File: config.mk
export PLATFORM = ihp-sg13g2
export DESIGN_NAME = sensor_debouncer
export DESIGN_NICKNAME = d
export VERILOG_FILES = /design/src/rtl/sensor_debouncer.sv
export SDC_FILE = /design/constraint.sdc
export NUM_CORES = 1
export LEC_CHECK = 0
export BUFFER_PORTS_ARGS = -buffer_cell sg13g2_buf_2
export CAP_MARGIN = 10
export CORE_ASPECT_RATIO = 1.1
export CORE_MARGIN = 20
export CORE_UTILIZATION = 53
export CTS_CLUSTER_SIZE = 4
export DETAILED_ROUTE_END_ITERATION = 12
export HOLD_SLACK_MARGIN = 0.08
export MAX_ROUTING_LAYER = Metal4
export PLACE_DENSITY = 0.78
export SYNTH_ARGS = -nofsm -noshare
export SYNTH_HDL_FRONTEND = slang
export SYNTH_SLANG_ARGS = --single-unit
File: constraint.sdc
create_clock -name clock -period 0.94 [get_ports clock]
set_input_delay 0 -clock clock [delete_from_list [all_inputs] [get_ports clock]]
set_output_delay 0 -clock clock [all_outputs]
set_load 0.05 [all_outputs]
File: src/rtl/sensor_debouncer.sv
// Per-channel input conditioner: 2-flop synchroniser followed by a counter-based
// debouncer that emits registered clean levels and one-cycle rise/fall pulses.
module sensor_debouncer #(
    parameter int WIDTH         = 4,
    parameter int STABLE_CYCLES = 1000
) (
    input  logic             clock,
    input  logic             reset,
    input  logic             enable,
    input  logic [WIDTH-1:0] raw,
    output logic [WIDTH-1:0] clean,
    output logic [WIDTH-1:0] rise,
    output logic [WIDTH-1:0] fall,
    output logic             changed,
    output logic             busy
);

    localparam int CNT_W = $clog2(STABLE_CYCLES + 1);
    localparam logic [CNT_W-1:0] CNT_ZERO = {CNT_W{1'b0}};
    localparam logic [CNT_W-1:0] CNT_ONE  = CNT_W'(1);
    localparam logic [CNT_W-1:0] CNT_LAST = CNT_W'(STABLE_CYCLES - 1);

    logic [WIDTH-1:0] sync1_r;
    logic [WIDTH-1:0] sync2_r;
    logic [WIDTH-1:0] clean_r;
    logic [WIDTH-1:0] rise_r;
    logic [WIDTH-1:0] fall_r;
    logic             changed_r;
    logic [CNT_W-1:0] cnt_r      [WIDTH];

    logic [CNT_W-1:0] cnt_next_s [WIDTH];
    logic [WIDTH-1:0] clean_next_s;
    logic [WIDTH-1:0] rise_next_s;
    logic [WIDTH-1:0] fall_next_s;
    logic             busy_s;

    // Next-state per channel; a zero count is the STABLE state, anything else is COUNTING.
    // With STABLE_CYCLES==1 the last count is zero, so a mismatch is accepted at once.
    always_comb begin
        for (int i = 0; i < WIDTH; i++) begin
            cnt_next_s[i]   = CNT_ZERO;
            clean_next_s[i] = clean_r[i];
            rise_next_s[i]  = 1'b0;
            fall_next_s[i]  = 1'b0;
            if (!enable) begin
                cnt_next_s[i] = CNT_ZERO;
            end else if (sync2_r[i] == clean_r[i]) begin
                cnt_next_s[i] = CNT_ZERO;
            end else if (cnt_r[i] == CNT_LAST) begin
                cnt_next_s[i]   = CNT_ZERO;
                clean_next_s[i] = sync2_r[i];
                rise_next_s[i]  = sync2_r[i];
                fall_next_s[i]  = ~sync2_r[i];
            end else begin
                cnt_next_s[i] = cnt_r[i] + CNT_ONE;
            end
        end
    end

    // Any channel mid-count keeps the block busy.
    always_comb begin
        busy_s = 1'b0;
        for (int i = 0; i < WIDTH; i++) begin
            if (cnt_r[i] != CNT_ZERO) begin
                busy_s = 1'b1;
            end else begin
                busy_s = busy_s;
            end
        end
    end

    // Synchroniser, counters and registered outputs.
    always_ff @(posedge clock) begin
        if (!reset) begin
            sync1_r   <= {WIDTH{1'b0}};
            sync2_r   <= {WIDTH{1'b0}};
            clean_r   <= {WIDTH{1'b0}};
            rise_r    <= {WIDTH{1'b0}};
            fall_r    <= {WIDTH{1'b0}};
            changed_r <= 1'b0;
            for (int i = 0; i < WIDTH; i++) begin
                cnt_r[i] <= CNT_ZERO;
            end
        end else begin
            sync1_r   <= raw;
            sync2_r   <= sync1_r;
            clean_r   <= clean_next_s;
            rise_r    <= rise_next_s;
            fall_r    <= fall_next_s;
            changed_r <= |(rise_next_s | fall_next_s);
            for (int i = 0; i < WIDTH; i++) begin
                cnt_r[i] <= cnt_next_s[i];
            end
        end
    end

    assign clean   = clean_r;
    assign rise    = rise_r;
    assign fall    = fall_r;
    assign changed = changed_r;
    assign busy    = busy_s;

endmodule
==> run_results.csv, run 1 <==
group,metric,value,unit
status,outcome,"finished with violations",
status,violations,"max-fanout violations, negative setup slack",
worst_setup_path,critPathMostFrequentCell,"nand4_1",
power,seq_power_share,60.9,%
sta,fmax,0.822,GHz
power,pwr-share-clk,37.1,%
power,p_comb_share,1.9,%
worst_setup_path,worstPathRequired,940,ps
power,internal_power,4.97,mW
grt,grtUsageTotal,9.57,%
logic_synthesis,ys_seq_elements,61,
logic_synthesis,mappedNetlistArea,0.00514,mm2
sta,worst_slack,-277,ps
floorplanning,ios,21,
worst_setup_path,critical-path-slowest-cell,"dfrbpq_2",
floorplanning,fp.dieW,134,um
sta,rsz0062_at_grt,"true",
sta,min_period_over_period,129,%
layout,layout_commonest_cell,"tiehi",
route,vias,2198,
floorplanning,fp.dieH,143,um
floorplanning,tap-cell-count,0,
layout,areaGrowthSynthToFinish,36.4,%
route,viasPerCell,4.98,
placement,place_congestion,0.582,
layout,layout-drive-gt1-share,25.4,%
sta,period_needed,1220,ps
power,p_sw,0.839,mW
placement,io_buffer_count,20,
worst_setup_path,crit_type,"reg -> out",
logic_synthesis,syn_area_per_cell,18.8,um2
clock_network,insertion_delay,340,ps
logic_synthesis,synth.yosys.warnings,1,
placement,dp_hpwl,6140,um
grt,grt_pass1_vias,2295,
logic_synthesis,ys_seq_area_share,58.1,%
logic_synthesis,yosys.cell_types.count,27,
route,drc,0,
route,firstDrtPassIters,4,
sta,drv_fanout,1,
clock_network,htree_levels,4,
route,wl_per_cell,20.2,um
grt,antenna_found_initial,0,
worst_setup_path,critical-path-max-stage-delay,200,ps
worst_setup_path,path_cells,"nor4_2 -> nand4_1 -> nor2_1 -> nand4_1 -> buf_4",
layout,mostFrequentLayoutCells,"tiehi, buf_1, dfrbpq_1, nor2_1, buf_2",
layout,nets,438,
clock_network,path_clk_slew,30,ps
worst_setup_path,critPathCaptureType,"output pin",
route,ant_nets,0,
grt,grt-ovfl-total,0,
grt,grt_max_degree,17,
floorplanning,core_area,0.00920,mm2
floorplanning,die-area,0.0192,mm2
worst_setup_path,arrival,1220,ps
sta,maxSlewHeadroom,92.2,%
clock_network,root_buffer,"buf_4",
clock_network,clock_path_buffers,2,
sta,fin_skew,3.77,ps
floorplanning,start_util,55.9,%
grt,grt_pass1_wl,13900,um
floorplanning,rows,26,
clock_network,cts_buffers,17,
hold_path,hold_class,"in -> reg",
layout,antenna_cells,0,
sta,hold_violations,0,
sta,tightest_slew,195,ps
job,cap_violations,0,
worst_setup_path,critical_path.max_fanout,2,
worst_setup_path,worst_setup_path_start_kind,"flop",
placement,pre_cts_ws,-93.7,ps
placement,place_area,0.00604,mm2
power,p_leak,186,nW
route,wl,8890,um
logic_synthesis,postSynthCellCount,273,
layout,fin_area,0.00701,mm2
clock_network,cts_tree,"built",
power,vdd_drop_max,7.04,mV
power,pwr_density_cell,829,mW/mm2
sta,final-max-slew-violation-count,0,
power,swShare,14.4,%
clock_network,clock_sinks,61,
layout,fillers,373,
route,dr.first_iter.drc_count,164,
sta,finalSetupViolCount,23,
power groups by stage:
stage / sequential [mW] / combinational [mW] / clock [mW]
after floorplan: 3.57 / 0.0681 / 0
after global placement: 3.57 / 0.0826 / 0
after detailed placement: 3.57 / 0.0846 / 0
after CTS: 3.54 / 0.104 / 2.20
after global routing: 3.54 / 0.126 / 2.33
final: 3.54 / 0.112 / 2.16
metal layers:
metal / wire [um] / track usage, %
Metal3: 2960 / 8.75
Metal5: 0 / -
Metal2: 5660 / 19.9
Metal4: 275 / 0.355
critical path, delay by kind of cell, from the launching register on:
family | cells | cell delay [ps]
buf+inv | 1 | 140
flops | 1 | 200
simple gates | 4 | 550
kinds of logic (layout without fill, tap and decap cells):
kind of cell,count (synthesis),in the layout,synth area share (%)
and+or+nand+nor,149,149,26.7
DFF,61,61,58.1
other,1,61,0.141
xor gates and xnor gates,40,40,11.3
buffers and inverters,17,125,2.82
AOI/OAI and AO/OA,5,5,0.917
registers in the layout, indices dropped and copies added (netlist names):
register	count
rise	4
fall	4
cnt_r	40
sync1_r	4
changed	1
clean	4
sync2_r	4
stage by stage:
step                util, %  TNS (ps)  std cells  hold slack [ps]  power, mW
finish                 76.3      -843        441              189       5.81
CTS                    74.6      -529        437              172       5.84
global placement       65.7      -278        388              155       3.66
global route           76.3     -2210        441              168       5.99
detailed placement     65.7      -959        388              156       3.66
floorplan                 -     -45.3        333             91.3       3.64
cells in the mapped netlist:
master	number	area (um2)
nand2b_2	3	43.5
nand3_1	13	118
a22oi_1	1	10.8
nand2_1	21	152
nor3_1	9	81.6
and2_1	16	145
or3_2	1	14.5
buf_1	1	7.26
nor4_2	1	21.8
and4_2	1	16.3
tiehi	1	7.26
inv_1	9	49.0
buf_2	4	36.3
and3_1	3	38.1
dfrbpq_1	61	2990
and4_1	9	131
buf_4	2	29.0
or2_1	2	18.1
a21oi_1	4	36.3
nand2b_1	5	45.4
nand2_2	1	10.9
nor2_1	44	319
nor4_1	8	87.1
nand4_1	12	131
xor2_1	28	406
xnor2_1	12	174
buf_8	1	23.6
repair_timing:
item / 4_1_cts / 5_1_grt
setup buffers: 15 / 4
endpoints found under the setup margin: 33 / 38
hold buffers: 6 / 0
endpoints found under the hold margin: 21 / 0
pin swaps: 20 / 21
resized for setup: 31 / 27
area by class of cell:
type,instances,area [um2],area share [%]
clock buffer,26,457,6.52
multi-input combinational,194,2210,31.5
clock inverter,3,16.3,0.233
inverter,9,49.0,0.698
sequential,61,3010,43.0
timing repair buffer,87,827,11.8
tie,61,443,6.31
final timing paths:
check	start	slack (ps)	to	depth (start not counted)
worst max-delay path	cnt_r[2][8]$_SDFF_PP0_	-280	busy	5
worst min-delay path	raw[1]	190	sync1_r[1]$_SDFF_PN0_	3
worst max register to register	cnt_r[3][8]$_SDFF_PP0_	-60	cnt_r[3][9]$_SDFF_PP0_	6
worst min register to register	sync1_r[1]$_SDFF_PN0_	260	sync2_r[1]$_SDFF_PN0_	1
No activity file was read; power rests on OpenSTA's default activity.
==> run 2, diff against run 1 <==
--- a/config.mk
+++ b/config.mk
@@ -8,13 +8,13 @@
 export BUFFER_PORTS_ARGS = -buffer_cell sg13g2_buf_2
 export CAP_MARGIN = 10
 export CORE_ASPECT_RATIO = 1.1
-export CORE_MARGIN = 20
+export CORE_MARGIN = 35
 export CORE_UTILIZATION = 53
 export CTS_CLUSTER_SIZE = 4
 export DETAILED_ROUTE_END_ITERATION = 12
 export HOLD_SLACK_MARGIN = 0.08
 export MAX_ROUTING_LAYER = Metal4
-export PLACE_DENSITY = 0.78
+export PLACE_DENSITY_LB_ADDON = 0.05
 export SYNTH_ARGS = -nofsm -noshare
 export SYNTH_HDL_FRONTEND = slang
 export SYNTH_SLANG_ARGS = --single-unit
==> run 2 against run 1 <==
The flow still finishes with violations (max-fanout violations, negative setup slack). Die area is 48% higher. Worst setup slack better by 0.66 ps. Cell count rose by 2.7%. Clock power about the same. Design area up 1.1%. Maximum frequency barely moved. Total power is 0.52% higher. Routed wire length down 3.4%. Critical path type unchanged. Largest power group unchanged.
==> run_results.csv, run 2 (same netlist as run 1, synthesis figures left out) <==
group,metric,value,unit
worst_setup_path,rrSetupSlack,-90,ps
layout,areaGrowthSynthToFinish,37.9,%
layout,mostFrequentLayoutCells,"buf_1, tiehi, dfrbpq_1, nor2_1, xor2_1",
route,dr.first_iter.drc_count,54,
layout,top_register,"cnt_r",
layout,layout_commonest_cell,"buf_1",
status,outcome,"finished with violations",
sta,fin_tns_setup,-1250,ps
placement,place_congestion,0.583,
worst_setup_path,worstPathRequired,940,ps
route,viasPerCell,4.90,
placement,place_area,0.00609,mm2
sta,maxSlewHeadroom,92.5,%
layout,nets,447,
clock_network,clock_sinks,61,
grt,grt_pass1_wl,13700,um
job,cap_violations,0,
route,ant_nets,0,
route,wl_per_cell,19.0,um
route,firstDrtPassIters,4,
placement,placed_cells,398,
hold_path,hold_class,"reg -> reg",
sta,hold_violations,0,
layout,layout-drive-gt1-share,23.6,%
power,pwr_density_cell,824,mW/mm2
route,vias,2221,
placement,io_buffer_count,20,
worst_setup_path,r2r_end,"cnt_r[3][9]$_SDFF_PP0_",
worst_setup_path,r2r-start,"cnt_r[3][8]$_SDFF_PP0_",
placement,dp_hpwl,6130,um
route,drc,0,
sta,finalSetupViolCount,19,
floorplanning,fp.dieH,173,um
sta,rsz0062_at_grt,"true",
sta,drv_fanout,1,
power,p_leak,181,nW
clock_network,path_clk_slew,30,ps
grt,grt-ovfl-total,0,
clock_network,cts_buffers,17,
layout,layout.cells.non_filler,453,
worst_setup_path,cp-endpoint,"busy",
floorplanning,core_area,0.00920,mm2
sta,final-max-slew-violation-count,0,
worst_setup_path,critical-path-slowest-cell,"dfrbpq_2",
floorplanning,die-area,0.0284,mm2
floorplanning,tap-cell-count,0,
worst_setup_path,path_delay_family,"simple AND/OR/NAND/NOR gates",
placement,pre_cts_ws,-44.5,ps
grt,grtUsageTotal,5.90,%
worst_setup_path,crit_type,"reg -> out",
worst_setup_path,critical_path.max_fanout,3,
floorplanning,ios,21,
worst_setup_path,reg2reg_depth,6,
grt,antenna_found_initial,0,
floorplanning,rows,26,
worst_setup_path,startpoint,"cnt_r[1][5]$_SDFF_PP0_",
power,vdd_drop_max,10.8,mV
layout,antenna_cells,0,
sta,fin_skew,4.38,ps
worst_setup_path,critPathBufInv,2,
clock_network,root_buffer,"buf_4",
grt,grt_max_degree,17,
sta,fmax,0.822,GHz
sta,worst_slack,-276,ps
power,fin_total_pwr,5.84,mW
worst_setup_path,critPathMostFrequentCell,"nand4_1",
worst_setup_path,critical-path-max-stage-delay,190,ps
layout,largest_register_ffs,40,
clock_network,insertion_delay,330,ps
clock_network,cts_tree,"built",
worst_setup_path,critPathCaptureType,"output pin",
sta,period_needed,1220,ps
status,violations,"max-fanout violations, negative setup slack",
clock_network,htree_levels,4,
sta,hold_ws,260,ps
grt,grt_pass1_vias,2301,
worst_setup_path,worst_setup_path_start_kind,"flop",
layout,utilization,77.1,%
sta,tightest_slew,188,ps
layout,fin_area,0.00709,mm2
worst_setup_path,path_cells,"buf_8 -> nor4_2 -> nand4_1 -> nor2_1 -> nand4_1 -> buf_4",
worst_setup_path,path_depth,6,
floorplanning,start_util,55.9,%
route,wl,8590,um
sta,min_period_over_period,129,%
floorplanning,fp.dieW,164,um
worst_setup_path,arrival,1220,ps
clock_network,clock_path_buffers,2,
[run 2: routing by layer]
| metal | vias to the layer above | track usage, % | wire length, um | part of all wire [%] |
|---|---|---|---|---|
| Metal1 | 1249 | - | - | - |
| Metal2 | 948 | 11.5 | 5130 | 60 |
| Metal3 | 24 | 6.17 | 3300 | 38 |
| Metal4 | 0 | 0 | 160 | 1.9 |
| Metal5 | - | - | 0 | 0 |
[run 2: where the power goes]
part | switching, mW | internal (mW)
combinational | 0.0691 | 0.0504
clock | 0.749 | 1.43
sequential | 0.00849 | 3.53
total | 0.827 | 5.02
[run 2: worst min path at each step]
stage | start | endpoint | slack, ps | cells after the start
floorplan | raw[0] | sync1_r[0]$_SDFF_PN0_ | 90 | 1
global placement | raw[3] | sync1_r[3]$_SDFF_PN0_ | 160 | 2
detailed placement | raw[0] | sync1_r[0]$_SDFF_PN0_ | 160 | 2
CTS | sync1_r[1]$_SDFF_PN0_ | sync2_r[1]$_SDFF_PN0_ | 260 | 1
global route | sync1_r[0]$_SDFF_PN0_ | sync2_r[0]$_SDFF_PN0_ | 270 | 1
finish | sync1_r[3]$_SDFF_PN0_ | sync2_r[3]$_SDFF_PN0_ | 260 | 1
[run 2: cell type report]
| type | count | area, um2 |
|---|---|---|
| Sequential cell | 61 | 3020 |
| Clock buffer | 29 | 479 |
| Fill cell | 371 | 2110 |
| Tie cell | 61 | 443 |
| Clock inverter | 3 | 16.3 |
| Timing Repair Buffer | 96 | 873 |
| Inverter | 9 | 49.0 |
| Multi-Input combinational cell | 194 | 2210 |
[run 2: repair_timing]
item | CTS | global route
setup buffers | 6 | 8
hold endpoints to repair | 16 | 0
cloned | 0 | 0
pin swaps | 13 | 25
hold buffers | 10 | 0
endpoints found under the setup margin | 28 | 38
gates resized for setup | 23 | 33
[run 2: worst reg2reg max path, stage delays in order (launching register included)]
cell      delay (ps)
dfrbpq_1         180
nand4_1          120
buf_2            120
nor4_2           190
buf_1            120
nand2b_2         120
nor2_1            50
==> run 3, diff against run 2 <==
--- a/config.mk
+++ b/config.mk
@@ -15,6 +15,7 @@
 export HOLD_SLACK_MARGIN = 0.08
 export MAX_ROUTING_LAYER = Metal4
 export PLACE_DENSITY_LB_ADDON = 0.05
+export REMOVE_ABC_BUFFERS = 1
 export SYNTH_ARGS = -nofsm -noshare
 export SYNTH_HDL_FRONTEND = slang
 export SYNTH_SLANG_ARGS = --single-unit
==> run 3 against run 2 <==
The flow still finishes with violations (max-fanout violations, negative setup slack). Cell count fell by 2.6%. Design area shrank 2.9%. Non-clock buffer count unchanged. Global-route usage shrank 0.11 points. Sequential power barely moved. Hold slack got worse by 50 ps. Sequential share of layout area grew 1.1 points. Largest cell class unchanged.
==> run_results.csv, run 3 (same netlist as run 1, synthesis figures left out) <==
group,metric,value,unit
sta,drv_fanout,1,
worst_setup_path,rrSetupSlack,0,ps
worst_setup_path,crit_type,"reg -> out",
worst_setup_path,critPathMostFrequentCell,"nand4_1",
sta,finalSetupViolCount,3,
clock_network,htree_levels,4,
floorplanning,die-area,0.0284,mm2
clock_network,path_clk_slew,30,ps
layout,layout_commonest_cell,"tiehi",
power,seq_power_share,62.7,%
route,firstDrtPassIters,4,
sta,fin_skew,4.07,ps
power,pwr_density_cell,820,mW/mm2
floorplanning,start_util,55.9,%
layout,top_register,"cnt_r",
route,dr.first_iter.drc_count,90,
power,p_sw,0.777,mW
worst_setup_path,critical-path-max-stage-delay,200,ps
grt,grt_use_metal2,11.0,%
placement,place_area,0.00606,mm2
clock_network,clock_sinks,61,
hold_path,whs_endpoint,"sync1_r[2]$_SDFF_PN0_",
clock_network,clock_path_buffers,2,
sta,final-max-slew-violation-count,0,
grt,antenna_found_initial,0,
sta,tightest_slew,189,ps
grt,grt_busiest_layer,"Metal2",
sta,fmax,0.838,GHz
grt,grt_max_degree,17,
layout,mostFrequentLayoutCells,"tiehi, buf_1, dfrbpq_1, nor2_1, xor2_1",
power,p_leak,185,nW
worst_setup_path,critPathCaptureType,"output pin",
worst_setup_path,reg2reg_depth,5,
worst_setup_path,startpoint,"cnt_r[1][1]$_SDFF_PP0_",
job,cap_violations,0,
floorplanning,ios,21,
worst_setup_path,r2r-start,"cnt_r[3][7]$_SDFF_PP0_",
grt,grt_util_metal3,6.27,%
sta,worst_slack,-253,ps
sta,fin_tns_setup,-260,ps
placement,io_buffer_count,20,
power,vdd_drop_max,5.14,mV
clock_network,insertion_delay,330,ps
route,vias,2193,
placement,place_congestion,0.585,
power,swShare,13.8,%
layout,layout-drive-gt1-share,21.1,%
status,outcome,"finished with violations",
sta,period_needed,1190,ps
worst_setup_path,worst_setup_path_start_kind,"flop",
grt,grtUsageTotal,5.78,%
sta,maxSlewHeadroom,92.5,%
floorplanning,tap-cell-count,0,
worst_setup_path,worstPathRequired,940,ps
worst_setup_path,critical-path-slowest-cell,"dfrbpq_1",
grt,grt-ovfl-total,0,
route,wl_per_cell,19.4,um
layout,antenna_cells,0,
sta,hold_ws,210,ps
floorplanning,fp.dieH,173,um
clock_network,cts_buffers,17,
route,drc,0,
floorplanning,core_area,0.00920,mm2
grt,grt_pass1_vias,2266,
route,wl,8550,um
route,ant_nets,0,
hold_path,worstHoldStart,"raw[2]",
clock_network,cts_tree,"built",
floorplanning,rows,26,
sta,rsz0062_at_grt,"true",
floorplanning,fp.dieW,164,um
route,viasPerCell,4.97,
layout,largest_register_ffs,40,
clock_network,root_buffer,"buf_4",
worst_setup_path,path_cells,"buf_1 -> nor4_1 -> nand4_1 -> nor2_1 -> nand4_1 -> buf_4",
worst_setup_path,critical_path.max_fanout,4,
layout,fin_area,0.00688,mm2
worst_setup_path,arrival,1190,ps
status,violations,"max-fanout violations, negative setup slack",
worst_setup_path,r2r_end,"clean[3]$_SDFFE_PN0P_",
layout,areaGrowthSynthToFinish,33.9,%
grt,grt_pass1_wl,13500,um
hold_path,whs_path_depth,3,
placement,dp_hpwl,6170,um
sta,min_period_over_period,127,%
sta,hold_violations,0,
power,p_comb_share,2.0,%
power,pwr-share-clk,35.2,%
grt,gr-usage-metal4,0,%
hold_path,hold_class,"in -> reg",
layout,nets,447,
power,internal_power,4.87,mW
run 3: power groups by stage:
| stage | combinational [mW] | clock [mW] | sequential [mW] |
|---|---|---|---|
| 5_1_grt | 0.130 | 2.14 | 3.54 |
| 2_1_floorplan | 0.0525 | 0 | 3.57 |
| 4_1_cts | 0.110 | 2.03 | 3.54 |
| 6_report | 0.115 | 1.99 | 3.54 |
| 3_5_place_dp | 0.0845 | 0 | 3.57 |
| 3_3_place_gp | 0.0831 | 0 | 3.57 |
run 3: how the worst max path moves through the flow:
stage / to / slack, ps / depth (start not counted)
final: busy / -250 / 6
after global routing: busy / -380 / 6
after CTS: busy / -280 / 6
after detailed placement: rise[3]$_SDFF_PN0_ / -70 / 5
after global placement: rise[3]$_SDFF_PN0_ / -30 / 5
after floorplan: busy / -100 / 4
run 3: layout make-up:
| class | instances | area, um2 |
|---|---|---|
| Tie cell | 61 | 443 |
| Sequential cell | 61 | 3010 |
| Inverter | 9 | 49.0 |
| Timing Repair Buffer | 96 | 835 |
| Multi-Input combinational cell | 194 | 2140 |
| Clock buffer | 17 | 392 |
| Fill cell | 411 | 2320 |
| Clock inverter | 3 | 16.3 |
run 3: metrics by stage:
stage / total power [mW] / setup slack [ps] / cells / util, %
after floorplan: 3.62 / -98.0 / 325 / -
after global placement: 3.65 / -28.3 / 399 / 65.9
after detailed placement: 3.66 / -67.0 / 399 / 65.9
after CTS: 5.68 / -283 / 432 / 73.6
after global routing: 5.81 / -378 / 441 / 74.8
final: 5.65 / -253 / 441 / 74.8
run 3: layer usage:
layer   wire length [um]  vias to the layer above
Metal5                 0                        -
Metal1                 -                     1240
Metal2              5150                      933
Metal3              3240                       20
Metal4               160                        0
run 3: critical path, delay by kind of cell (launching register included):
kind	cells	cell delay, ps
simple gates	4	460
flops	1	200
buf+inv	2	210
run 3: timing repair:
action                                  4_1_cts  5_1_grt
endpoints found under the setup margin       23       37
pin swaps                                    18       21
gates resized for setup                      25       19
cloned                                        0        0
setup buffers                                 4        9
hold buffers                                  9        0
endpoints found under the hold margin        22        0
